## config.mk

```make
export PLATFORM = asap7
export DESIGN_NAME = pc_fetch_stage
export DESIGN_NICKNAME = d
export VERILOG_FILES = /design/src/rtl/pc_fetch_stage.sv
export SDC_FILE = /design/constraint.sdc
export NUM_CORES = 1
export LEC_CHECK = 0
export BUFFER_PORTS_ARGS = -buffer_cell BUFx2_ASAP7_75t_R
export CAP_MARGIN = 20
export CORE_UTILIZATION = 40
export CORNER = BC
export CTS_CLUSTER_SIZE = 30
export DETAILED_ROUTE_END_ITERATION = 16
export PLACE_DENSITY = 0.75
export SLEW_MARGIN = 10
export SYNTH_ARGS = -nofsm -noshare
export SYNTH_HDL_FRONTEND = slang
export SYNTH_SLANG_ARGS = --single-unit
```

## constraint.sdc

```tcl
# times in ps, capacitances in fF
create_clock -name Clk -period 235 [get_ports Clk]
set_input_delay 58.75 -clock Clk [delete_from_list [all_inputs] [get_ports Clk]]
set_output_delay 58.75 -clock Clk [all_outputs]
set_load 1 [all_outputs]
```

## src/rtl/pc_fetch_stage.sv

```systemverilog
// Fetch-stage controller: owns the PC, issues instruction-memory requests and
// loads the IF/ID register, with redirect, stall and a one-entry hold buffer.
module pc_fetch_stage #(
   parameter logic [31:0] RESET_PC = 32'h0000_0000
) (
   input  logic        Clk,
   input  logic        Reset,
   input  logic [31:0] PCAddResult,
   input  logic        BranchTaken,
   input  logic [31:0] BranchTarget,
   input  logic        Jump,
   input  logic [31:0] JumpTarget,
   input  logic        Stall,
   input  logic        IMemReady,
   input  logic [31:0] IMemData,
   output logic [31:0] PCResult,
   output logic        IMemReq,
   output logic [31:0] IMemAddr,
   output logic [31:0] IFID_Instr,
   output logic [31:0] IFID_PCPlus4,
   output logic        IFID_Valid
);

   typedef enum logic [1:0] {S_IDLE, S_REQ, S_HOLD} state_t;

   state_t      r_state, w_state_nxt;
   logic [31:0] r_pc, w_pc_nxt;
   logic [31:0] r_instr, w_instr_nxt;
   logic [31:0] r_pc4, w_pc4_nxt;
   logic        r_valid, w_valid_nxt;
   logic [31:0] r_buf_instr, w_buf_instr_nxt;
   logic [31:0] r_buf_pc4, w_buf_pc4_nxt;
   logic        w_redirect;
   logic [31:0] w_target;

   assign w_redirect = BranchTaken | Jump;
   assign w_target   = BranchTaken ? {BranchTarget[31:2], 2'b00}
                                   : {JumpTarget[31:2], 2'b00};

   always_ff @(posedge Clk or negedge Reset) begin
      if (!Reset) begin
         r_state     <= S_IDLE;
         r_pc        <= RESET_PC;
         r_instr     <= 32'h0;
         r_pc4       <= 32'h0;
         r_valid     <= 1'b0;
         r_buf_instr <= 32'h0;
         r_buf_pc4   <= 32'h0;
      end else begin
         r_state     <= w_state_nxt;
         r_pc        <= w_pc_nxt;
         r_instr     <= w_instr_nxt;
         r_pc4       <= w_pc4_nxt;
         r_valid     <= w_valid_nxt;
         r_buf_instr <= w_buf_instr_nxt;
         r_buf_pc4   <= w_buf_pc4_nxt;
      end
   end

   always_comb begin
      w_state_nxt     = r_state;
      w_pc_nxt        = r_pc;
      w_instr_nxt     = r_instr;
      w_pc4_nxt       = r_pc4;
      // No delivery: a stall freezes IF/ID, otherwise decode sees a bubble.
      w_valid_nxt     = Stall ? r_valid : 1'b0;
      w_buf_instr_nxt = r_buf_instr;
      w_buf_pc4_nxt   = r_buf_pc4;
      if (w_redirect) begin
         w_pc_nxt    = w_target;
         w_valid_nxt = 1'b0;
         w_state_nxt = S_REQ;
      end else begin
         case (r_state)
            S_IDLE: w_state_nxt = S_REQ;
            S_REQ: begin
               if (IMemReady && !Stall) begin
                  w_instr_nxt = IMemData;
                  w_pc4_nxt   = PCAddResult;
                  w_valid_nxt = 1'b1;
                  w_pc_nxt    = PCAddResult;
               end else if (IMemReady && Stall) begin
                  w_buf_instr_nxt = IMemData;
                  w_buf_pc4_nxt   = PCAddResult;
                  w_state_nxt     = S_HOLD;
               end
            end
            S_HOLD: begin
               if (!Stall) begin
                  w_instr_nxt = r_buf_instr;
                  w_pc4_nxt   = r_buf_pc4;
                  w_valid_nxt = 1'b1;
                  w_pc_nxt    = r_buf_pc4;
                  w_state_nxt = S_REQ;
               end
            end
            default: w_state_nxt = S_IDLE;
         endcase
      end
   end

   assign IMemReq      = (r_state == S_REQ);
   assign IMemAddr     = r_pc;
   assign PCResult     = r_pc;
   assign IFID_Instr   = r_instr;
   assign IFID_PCPlus4 = r_pc4;
   assign IFID_Valid   = r_valid;

endmodule
```

==> results of run 1 <==
-- kinds of logic after synthesis --
logic type | after synthesis
AOI/OAI and AO/OA | 260
buffers and inverters | 187
DFF | 163
and+or+nand+nor | 173
other | 1
-- per-layer routing --
layer | vias to the layer above | GRT usage (%) | part of all wire (%)
M7 | - | 0 | 0
M6 | 0 | 0 | 0
M5 | 0 | 3.68 | 6.7
M4 | 154 | 3.85 | 12
M3 | 541 | 17.0 | 47
M2 | 4591 | 19.0 | 35
M1 | 3154 | - | -
-- worst register-to-register path: stages, from the launching register on --
cell,delay (ps)
DFFASRHQNx1,48
INVx3,14
NAND2x2,15
BUFx24,28
OA211x2,91
AOI21x1,10
-- cell type report --
type,count,area [µm²]
well taps,126,3.67
clock inverters,10,0.889
flip-flops and latches,163,61.8
repair buffers,281,22.0
clock buffers,21,4.08
tie cells,163,7.13
multi-input cells,433,44.3
inverters,101,4.45
fillers,1524,144
-- stage by stage --
| stage | power (mW) | instance area (µm²) |
|---|---|---|
| CTS | 3.03 | 148 |
| global route | 3.11 | 148 |
| floorplan | 1.85 | 126 |
| detailed placement | 2.10 | 143 |
| finish | 3.01 | 148 |
| global placement | 2.09 | 143 |
-- power by group through the flow --
| stage | logic [mW] | registers, mW | clock network [mW] |
|---|---|---|---|
| 2_1_floorplan | 0.499 | 1.35 | 0 |
| 3_3_place_gp | 0.725 | 1.36 | 0 |
| 3_5_place_dp | 0.734 | 1.36 | 0 |
| 4_1_cts | 0.737 | 1.35 | 0.947 |
| 5_1_grt | 0.774 | 1.36 | 0.978 |
| 6_report | 0.731 | 1.34 | 0.934 |
-- sequential cells by signal (all words and copies together), names as in the netlist --
name          flops
IFID_Instr       32
IFID_PCPlus4     32
IFID_Valid        1
IMemAddr         32
r_buf_instr      32
r_buf_pc4        32
r_state           2
-- cells in the mapped netlist, drive strengths merged --
cell | count | area, µm²
DFFASRHQN | 163 | 61.8
AO21 | 101 | 9.56
INV | 101 | 4.45
NOR2 | 98 | 8.63
BUF | 86 | 8.33
NAND2 | 66 | 5.83
AOI21 | 33 | 3.85
AO22 | 32 | 4.20
OA211 | 32 | 3.73
OA21 | 32 | 3.27
AO221 | 30 | 4.37
OR3 | 4 | 0.350
AND2 | 2 | 0.175
AND3 | 1 | 0.0875
AND4 | 1 | 0.117
OR2 | 1 | 0.0875
TIEHI | 1 | 0.0437
-- final timing paths --
check                                  endpoint  slack, ps  cells past startpoint
worst max register to register   IFID_Instr[23]         13                      5
min in group Clk                   r_buf_pc4[0]          8                      2
worst min-delay path             IFID_Instr[28]         -2                      1
worst max-delay path                    IMemReq         11                      3
max in group asynchronous       r_buf_instr[29]        141                      2
worst min register to register   IFID_Instr[14]         39                      1
-- what timing repair did --
| item | 4_1_cts | 5_1_grt |
|---|---|---|
| gates resized for setup | 0 | 0 |
| setup buffers | 0 | 1 |
| setup endpoints to repair | 0 | 25 |
==> metrics.txt, run 1 <==
status=finished with violations; violated checks=negative hold slack; M4 WL=about 300 µm; pwr/cell area=about 20000 nW/µm²; WL M3=1240 µm; Worst Hold Class=in2async; post-synthesis adder-cell area fraction=0%; fmax=~4500 MHz; H-tree levels=4; critical-path cell list=BUFx3 > NOR2x2 > BUFx2; simple-gate share of the synthesized area=about an eighth; worst slew pin tran=between 100 and 150 ps; vias=around 8400; startpoint types=flip-flop; Finished Layout Cells=1298; largest family of logic cells by synthesized area=compound AO/OA/AOI/OAI gates; via-per-instance ratio=about 6.5; Post-DRT Antenna Nets=0; Post-Syn Instances=784; max-cap violations=0; Starting Density=between 40% and 50%; final setup fails=0; period utilization=around 95%; Layout area overhead=24.7%; most frequent cells in the layout=259 x BUFx2, 163 x DFFASRHQNx1, 163 x TIEHIx1; Core Area=292 µm²; Worst-Skew Late Latency=about 63 ps; Compound-Gate Fraction of Synth Area=about a quarter; Clock Skew=approximately 3.4 ps; Tmin final=224 ps; Reg power frac=44.7%; Die ar.=about 370 µm²; nets=approximately 1300; Placed Cells=approximately 1300; Clock Root Buffer=BUFx4; CTS Buf Count=17; Min Hold Slack=-2.02 ps; Total Wirelength=between 2000 and 3000 µm; number of detailed-route iterations in the first pass=4; FP Rows=63; Crit Path Category=reg2out; syn_area_per_cell=0.152 µm²; Pins Over Slew Limit=0; Crit. End Element=output port; Sw Pwr=892 µW; All-Layer GR Usage=under 10%; worst setup path startpoint=r_state[0]; Crit path largest cell delay=56 ps; share of layout cells above drive strength 1=roughly 37%; launching point of the worst reg2reg path=r_state[1]; routability cong.=between 0.5 and 0.6; first-pass GRT wire length=slightly above 4000 µm; WP data required=176 ps; Top delay family on crit path=flip-flops; die height=19.2 µm; CP bufs+invs=2; vias in the first global route=roughly 8100; CTS tree=built; Hold Buf Count CTS=0; combinational power share=24.3%; M2 Routed Length=a little over 900 µm; # DRC=0; remaining global-route overflow=0; crit path DAT=~170 ps; n_diodes=0; Post-DP HPWL=approximately 1900 µm; DRT iter0 DRCs=about 270; VDD IR max=roughly 6.1 mV; Clock transition at path regs=about 13 ps; Slew Limit Headroom=roughly 54%; commonest non-fill, non-tap cell in the layout=BUFx2; largest net degree at the start of global routing=69; post-synthesis sequential area ratio=between 50% and 60%; DR WL/cell=between 2 and 2.5 µm; clk buf depth=2; Final Core Density=between 50 and 60%; synth unique cells=25; setup TNS=0 ps; Critical-path top delay cell=DFFASRHQNx1; Power Internal=roughly 2.1 mW; XOR/XNOR Fraction of Synth Area=0%; Final Hold Viols=2; Yosys reg bits=around 160; worst-path maximum fanout=5; yosys warns=1; Net Sw Frac=29.7%; Mapped Area=about 120 µm²; number of clock sinks=about 160; Leak=69.1 nW; num ports=264; Place WS=approximately 25 ps; Die Width=slightly below 20 µm; crit path setup slack, layout=between 10 and 15 ps; port buffer count=between 200 and 300; Clock power frac=around 31%; unrepaired setup endpoints after global routing=false
(Power assumes the default switching activity.)
==> run 2, diff against run 1 <==
--- a/config.mk
+++ b/config.mk
@@ -11,7 +11,7 @@
 export CORNER = BC
 export CTS_CLUSTER_SIZE = 30
 export DETAILED_ROUTE_END_ITERATION = 16
-export PLACE_DENSITY = 0.75
+export PLACE_DENSITY = 0.77
 export SLEW_MARGIN = 10
 export SYNTH_ARGS = -nofsm -noshare
 export SYNTH_HDL_FRONTEND = slang
==> constraint.sdc (replaced) <==
# times in ps, capacitances in fF
create_clock -name Clk -period 199 [get_ports Clk]
set_input_delay 49.75 -clock Clk [delete_from_list [all_inputs] [get_ports Clk]]
set_output_delay 49.75 -clock Clk [all_outputs]
set_load 1 [all_outputs]
==> run 2 against run 1 <==
The run ends with negative setup slack unresolved. Global-route usage increased by 0.17 points. Clock power up 16%. Sequential power grew 19%. Wire length up 5.2%. Clock skew grew 0.83 ps. Sequential cell count unchanged. Setup slack worse by 11 ps. Critical path depth unchanged. Die area is the same. Largest cell class unchanged.
==> metrics.txt, run 2 (same netlist as run 1, synthesis figures left out) <==
worst-path maximum fanout=4 (was 5); via-per-instance ratio=6.55 (was 6.50); Slew Limit Headroom=70.8% (was 53.7%); worst slew pin tran=93.6 ps (was 148 ps); FP Rows=63 (unchanged); Tmin final=around 200 ps; Starting Density=40.7% (unchanged); worst r2r path cells=6 (was 5); crit path DAT=150 ps (was 165 ps); Clock Root Buffer=BUFx4 (unchanged); crit path setup slack, layout=-0.448 ps (was 11.0 ps); Layout area overhead=31.7% (was 24.7%); final setup fails=1 (was 0); Finished Layout Cells=1378 (was 1298); M2 Routed Length=971 µm (was 929 µm); CTS tree=built (unchanged); Pins Over Slew Limit=0 (unchanged); Clock power frac=30.2% (was 31.0%); nets=1373 (was 1294); pwr/cell area=22800 nW/µm² (was 20300 nW/µm²); Post-DP HPWL=2000 µm (was 1940 µm); Crit Path Category=reg2out (unchanged); status=finished with violations (unchanged); commonest non-fill, non-tap cell in the layout=BUFx2 (unchanged); number of detailed-route iterations in the first pass=4 (unchanged); number of clock sinks=163 (unchanged); total power=3.57 mW (was 3.01 mW); violated checks=negative setup slack (was negative hold slack); DR WL/cell=2.03 µm (was 2.05 µm); period utilization=100%; All-Layer GR Usage=8.97% (was 8.80%); Core Area=292 µm² (unchanged); max-cap violations=0 (unchanged); Placed Cells=1284 (was 1266); n_diodes=0 (unchanged); port buffer count=259 (unchanged); largest net degree at the start of global routing=42 (was 69); Worst Hold Class=in2reg (was in2async); WP data required=149 ps (was 176 ps); H-tree levels=4 (unchanged); vias in the first global route=8413 (was 8148); remaining global-route overflow=0 (unchanged); share of layout cells above drive strength 1=41.2% (was 37.0%); Crit. End Element=output port (unchanged); critical path endpoint=IMemReq (unchanged); clk buf depth=2 (unchanged); Reg power frac=44.4% (was 44.7%); Final Hold Viols=0 (was 2); worst setup path startpoint=r_state[1] (was r_state[0]); Net Sw Frac=30.7% (was 29.7%); Post-DRT Antenna Nets=0 (unchanged); Leak=78.8 nW (was 69.1 nW); Die Width=19.2 µm (unchanged); CTS Buf Count=17 (unchanged); R2R setup slack=2 ps (was 13 ps); num ports=264 (unchanged); Clock transition at path regs=13 ps (about the same); Worst-Skew Late Latency=63 ps (about the same); fmax=5010 MHz; VDD IR max=9.88 mV (was 6.15 mV); routability cong.=0.536 (was 0.539); launching point of the worst reg2reg path=r_state[1] (unchanged); unrepaired setup endpoints after global routing=true (was false); M4 WL=321 µm (was 306 µm); combinational power share=25.4% (was 24.3%); # DRC=0 (unchanged); first-pass GRT wire length=4230 µm (was 4130 µm); Clock Skew=4.28 ps (was 3.45 ps); WL M3=1320 µm (was 1240 µm); R2R Path End=IFID_Instr[0] (was IFID_Instr[23]); Power Internal=2.48 mW (was 2.12 mW); DRT iter0 DRCs=200 (was 273); Die ar.=370 µm² (unchanged); die height=19.2 µm (unchanged); Sw Pwr=1.10 mW (was 892 µW); startpoint types=flip-flop (unchanged); Total Wirelength=2790 µm (was 2660 µm); most frequent cells in the layout=311 x BUFx2, 163 x DFFASRHQNx1, 163 x TIEHIx1 (was 259 x BUFx2, 163 x DFFASRHQNx1, 163 x TIEHIx1); vias=9020 (was 8440)
## run 2: what timing repair did
| item | in CTS | in global routing |
|---|---|---|
| hold endpoints to repair | 51 | 24 |
| pin swaps | 1 | 3 |
| endpoints found under the setup margin | 28 | 42 |
| gates resized for setup | 2 | 12 |
| cloned | 1 | 2 |
| setup buffers | 1 | 5 |
| hold buffers | 29 | 24 |
## run 2: worst min path at each step
stage	start	endpoint	slack, ps	cells after the start
6_report	IMemData[5]	r_buf_instr[5]	4	2
5_1_grt	PCAddResult[14]	r_buf_pc4[14]	0.05	2
4_1_cts	PCAddResult[15]	r_buf_pc4[15]	0.001	2
3_5_place_dp	IFID_Instr[23]	IFID_Instr[23]	40	1
3_3_place_gp	IFID_Instr[11]	IFID_Instr[11]	39	1
2_1_floorplan	Reset	IFID_Instr[0]	33	0
## run 2: layer usage
metal / global-route usage, % / vias to the layer above / share of wire (%)
M4: 3.20 / 156 / 11
M2: 19.8 / 4934 / 35
M1: - / 3313 / -
M5: 3.74 / 0 / 6.4
M3: 17.6 / 617 / 47
M6: 0 / 0 / 0
M7: 0 / - / 0
## run 2: cell type report
class	count	area [µm²]
fill	1475	136
sequential	163	61.8
multi-input combinational	433	44.4
timing repair buffer	360	30.1
tie	163	7.13
inverter	101	4.45
tap	126	3.67
clock buffer	19	3.62
clock inverter	13	1.44
## run 2: power groups by stage
stage / clock network [mW] / logic (mW) / registers, mW
after floorplan: 0 / 0.589 / 1.59
after detailed placement: 0 / 0.878 / 1.61
after CTS: 1.10 / 0.896 / 1.59
final: 1.08 / 0.908 / 1.59
after global placement: 0 / 0.867 / 1.61
after global routing: 1.13 / 0.957 / 1.60
## run 2: stage by stage
stage          hold slack (ps)  TNS (ps)  util [%]  area, µm²  worst slack (ps)
2_1_floorplan             32.8         0         -        126              11.7
3_3_place_gp              39.2     -9.13      49.8        145             -1.41
3_5_place_dp              39.5     -46.9      49.8        145             -4.39
4_1_cts               0.000978     -4.90      52.4        153             -3.15
5_1_grt                 0.0544     -25.2      53.6        157             -7.44
6_report                  3.89    -0.448      53.6        157            -0.448
## run 2: worst max-delay path, stage by stage (launching register included)
cell and delay, ps:
DFFASRHQNx1 48, INVx3 15, NOR2x2 10, BUFx6f 13
==> run 3, diff against run 2 <==
--- a/config.mk
+++ b/config.mk
@@ -12,6 +12,7 @@
 export CTS_CLUSTER_SIZE = 30
 export DETAILED_ROUTE_END_ITERATION = 16
 export PLACE_DENSITY = 0.77
+export REMOVE_ABC_BUFFERS = 1
 export SLEW_MARGIN = 10
 export SYNTH_ARGS = -nofsm -noshare
 export SYNTH_HDL_FRONTEND = slang
==> run 3 against run 2 <==
Utilization increased by 0.76 points. Clock-buffer cell count increased by 2. The flow still finishes with violations (negative setup slack). Sequential power about the same. Sequential share of layout area decreased by 0.55 points. Largest cell class unchanged. Worst hold slack improved by 0.57 ps. Global-route usage increased by 0.12 points. Wire length increased by 0.57%. Critical path depth increased by 3. Via count increased by 1.0%. Clock power increased by 6%. Setup slack got worse by 2.4 ps.
==> metrics.txt, run 3 (same netlist as run 1, synthesis figures left out) <==
pwr/cell area=23000 nW/µm² (was 22800 nW/µm²); clk buf depth=2 (unchanged); Post-DP HPWL=2070 µm (was 2000 µm); number of detailed-route iterations in the first pass=3 (was 4); Critical-path top delay cell=DFFASRHQNx1 (unchanged); n_diodes=0 (unchanged); H-tree levels=4 (unchanged); number of clock sinks=163 (unchanged); worst slew pin tran=68.3 ps (was 93.6 ps); vias=9114 (was 9020); max-cap violations=0 (unchanged); period utilization=101% (was 100%); fmax=4950 MHz (was 5010 MHz); Post-DRT Antenna Nets=0 (unchanged); WL M3=1340 µm (was 1320 µm); via-per-instance ratio=6.48 (was 6.55); largest net degree at the start of global routing=59 (was 42); routability cong.=0.548 (was 0.536); Core Area=292 µm² (unchanged); Leak=80.1 nW (was 78.8 nW); Min Hold Slack=4.46 ps (was 3.89 ps); Final Hold Viols=0 (unchanged); hold path start=IMemData[4] (was IMemData[5]); Slew Limit Headroom=78.7% (was 70.8%); # DRC=0 (unchanged); Tmin final=202 ps (was 199 ps); M2 Routed Length=998 µm (was 971 µm); WP data required=246 ps (was 149 ps); hold-critical path depth=2 (unchanged); most frequent cells in the layout=322 x BUFx2, 163 x DFFASRHQNx1, 163 x TIEHIx1 (was 311 x BUFx2, 163 x DFFASRHQNx1, 163 x TIEHIx1); DP Area=147 µm² (was 145 µm²); FP Rows=63 (unchanged); Worst Hold Class=in2reg (unchanged); VDD IR max=7.83 mV (was 9.88 mV); first-pass GRT wire length=4290 µm (was 4230 µm); All-Layer GR Usage=9.09% (was 8.97%); Clock transition at path regs=13 ps (about the same); CTS tree=built (unchanged); crit path DAT=249 ps (was 150 ps); Final Core Density=54.4% (was 53.6%); violated checks=negative setup slack (unchanged); final instance area=159 µm² (was 157 µm²); Total Wirelength=2810 µm (was 2790 µm); Hold Path Sink=r_buf_instr[4] (was r_buf_instr[5]); R2R Path End=IFID_Instr[7] (was IFID_Instr[0]); Crit path largest cell delay=49 ps (was 48 ps); total power=3.66 mW (was 3.57 mW); R2R setup slack=-3 ps (was 2 ps); worst-path maximum fanout=20 (was 4); Die Width=19.2 µm (unchanged); Starting Density=40.7% (unchanged); Crit Path Category=reg2reg (was reg2out); vias in the first global route=8460 (was 8413); CTS Buf Count=17 (unchanged); Pins Over Slew Limit=0 (unchanged); Clock Skew=4.44 ps (was 4.28 ps); launching point of the worst reg2reg path=r_state[1] (unchanged); remaining global-route overflow=0 (unchanged); worst r2r path cells=6 (unchanged); Worst-Skew Late Latency=64 ps (was 63 ps); commonest non-fill, non-tap cell in the layout=BUFx2 (unchanged); unrepaired setup endpoints after global routing=true (unchanged); final setup fails=8 (was 1); Clock Root Buffer=BUFx4 (unchanged); critical-path cell list=INVx3 > OR3x1 > AO21x2 > BUFx12f > BUFx6f > AOI21x1 (was INVx3 > NOR2x2 > BUFx6f); num ports=264 (unchanged); port buffer count=259 (unchanged); Layout area overhead=33.6% (was 31.7%); status=finished with violations (unchanged); fillers=1450 (was 1475); startpoint types=flip-flop (unchanged); M4 WL=336 µm (was 321 µm); crit path setup slack, layout=-2.87 ps (was -0.448 ps); die height=19.2 µm (unchanged); Die ar.=370 µm² (unchanged); DR WL/cell=2.00 µm (was 2.03 µm); nets=1401 (was 1373); Crit. End Element=flip-flop (was output port); share of layout cells above drive strength 1=42.4% (was 41.2%); DRT iter0 DRCs=170 (was 200)
## run 3: changes by cell type in the layout (fill, tap and decap cells not counted)
cell	previous run	this run
BUFx3	21	36
BUFx12	0	2
BUFx4f	3	1
BUFx2	311	322
CKINVDCx5p33	1	2
BUFx16f	3	1
NAND2x2	3	2
INVx5	7	5
BUFx24	2	1
INVx4	3	2
BUFx6f	17	24
BUFx8	1	2
NAND2x1	63	64
BUFx10	17	16
## run 3: how the worst max path moves through the flow
stage / from / end / slack [ps] / cells past startpoint
after detailed placement: IMemReady / IFID_Instr[7] / -3 / 7
after CTS: r_state[1] / IMemReq / -3 / 3
after global routing: r_state[1] / IMemReq / -9 / 3
final: r_state[1] / IFID_Instr[7] / -3 / 6
after global placement: IMemReady / IFID_Instr[7] / -2 / 7
after floorplan: r_state[0] / IFID_PCPlus4[0] / -359 / 3
## run 3: metal layers
layer  vias up  track usage [%]  share of wire (%)
M7           -                0                  0
M6           0                0                  0
M5           0             3.23                4.8
M4         141             3.62                 12
M3         652             17.9                 48
M2        4952             20.1                 36
M1        3369                -                  -
## run 3: repair_timing
item | in CTS | in global routing
pin swaps | 1 | 8
hold endpoints to repair | 42 | 38
gates resized for setup | 1 | 11
setup endpoints to repair | 1 | 40
setup buffers | 2 | 2
hold buffers | 27 | 38
gates cloned | 0 | 1
## run 3: area by class of cell
cell class / count / area (µm²) / area share (%)
tap: 126 / 3.67 / 2.31
timing repair buffer: 388 / 31.8 / 20.0
clock buffer: 21 / 4.18 / 2.63
tie: 163 / 7.13 / 4.49
inverter: 101 / 4.45 / 2.80
clock inverter: 11 / 1.47 / 0.927
sequential: 163 / 61.8 / 38.9
multi-input combinational: 433 / 44.3 / 27.9
## run 3: critical path: cells and delay by family, from the launching register on
kind | cells | cell delay [ps]
flip-flops | 1 | 49
buffers and inverters | 3 | 54
AO/OA/AOI/OAI | 2 | 40
AND/OR/NAND/NOR | 1 | 28
## run 3: through the flow
| step | setup TNS, ps | cells | setup WS [ps] |
|---|---|---|---|
| after floorplan | -36289 | 860 | -359 |
| after global placement | -7.91 | 1304 | -2.28 |
| after detailed placement | -8.22 | 1304 | -2.69 |
| after CTS | -3.49 | 1365 | -3.49 |
| after global routing | -66.9 | 1406 | -8.63 |
| final | -14.3 | 1406 | -2.87 |
## run 3: report_power, final
group	internal (mW)	leakage (nW)	switching [mW]
logic	0.531	55.9	0.384
registers	1.40	19.4	0.187
clock network	0.625	4.79	0.526
total	2.56	80.1	1.10
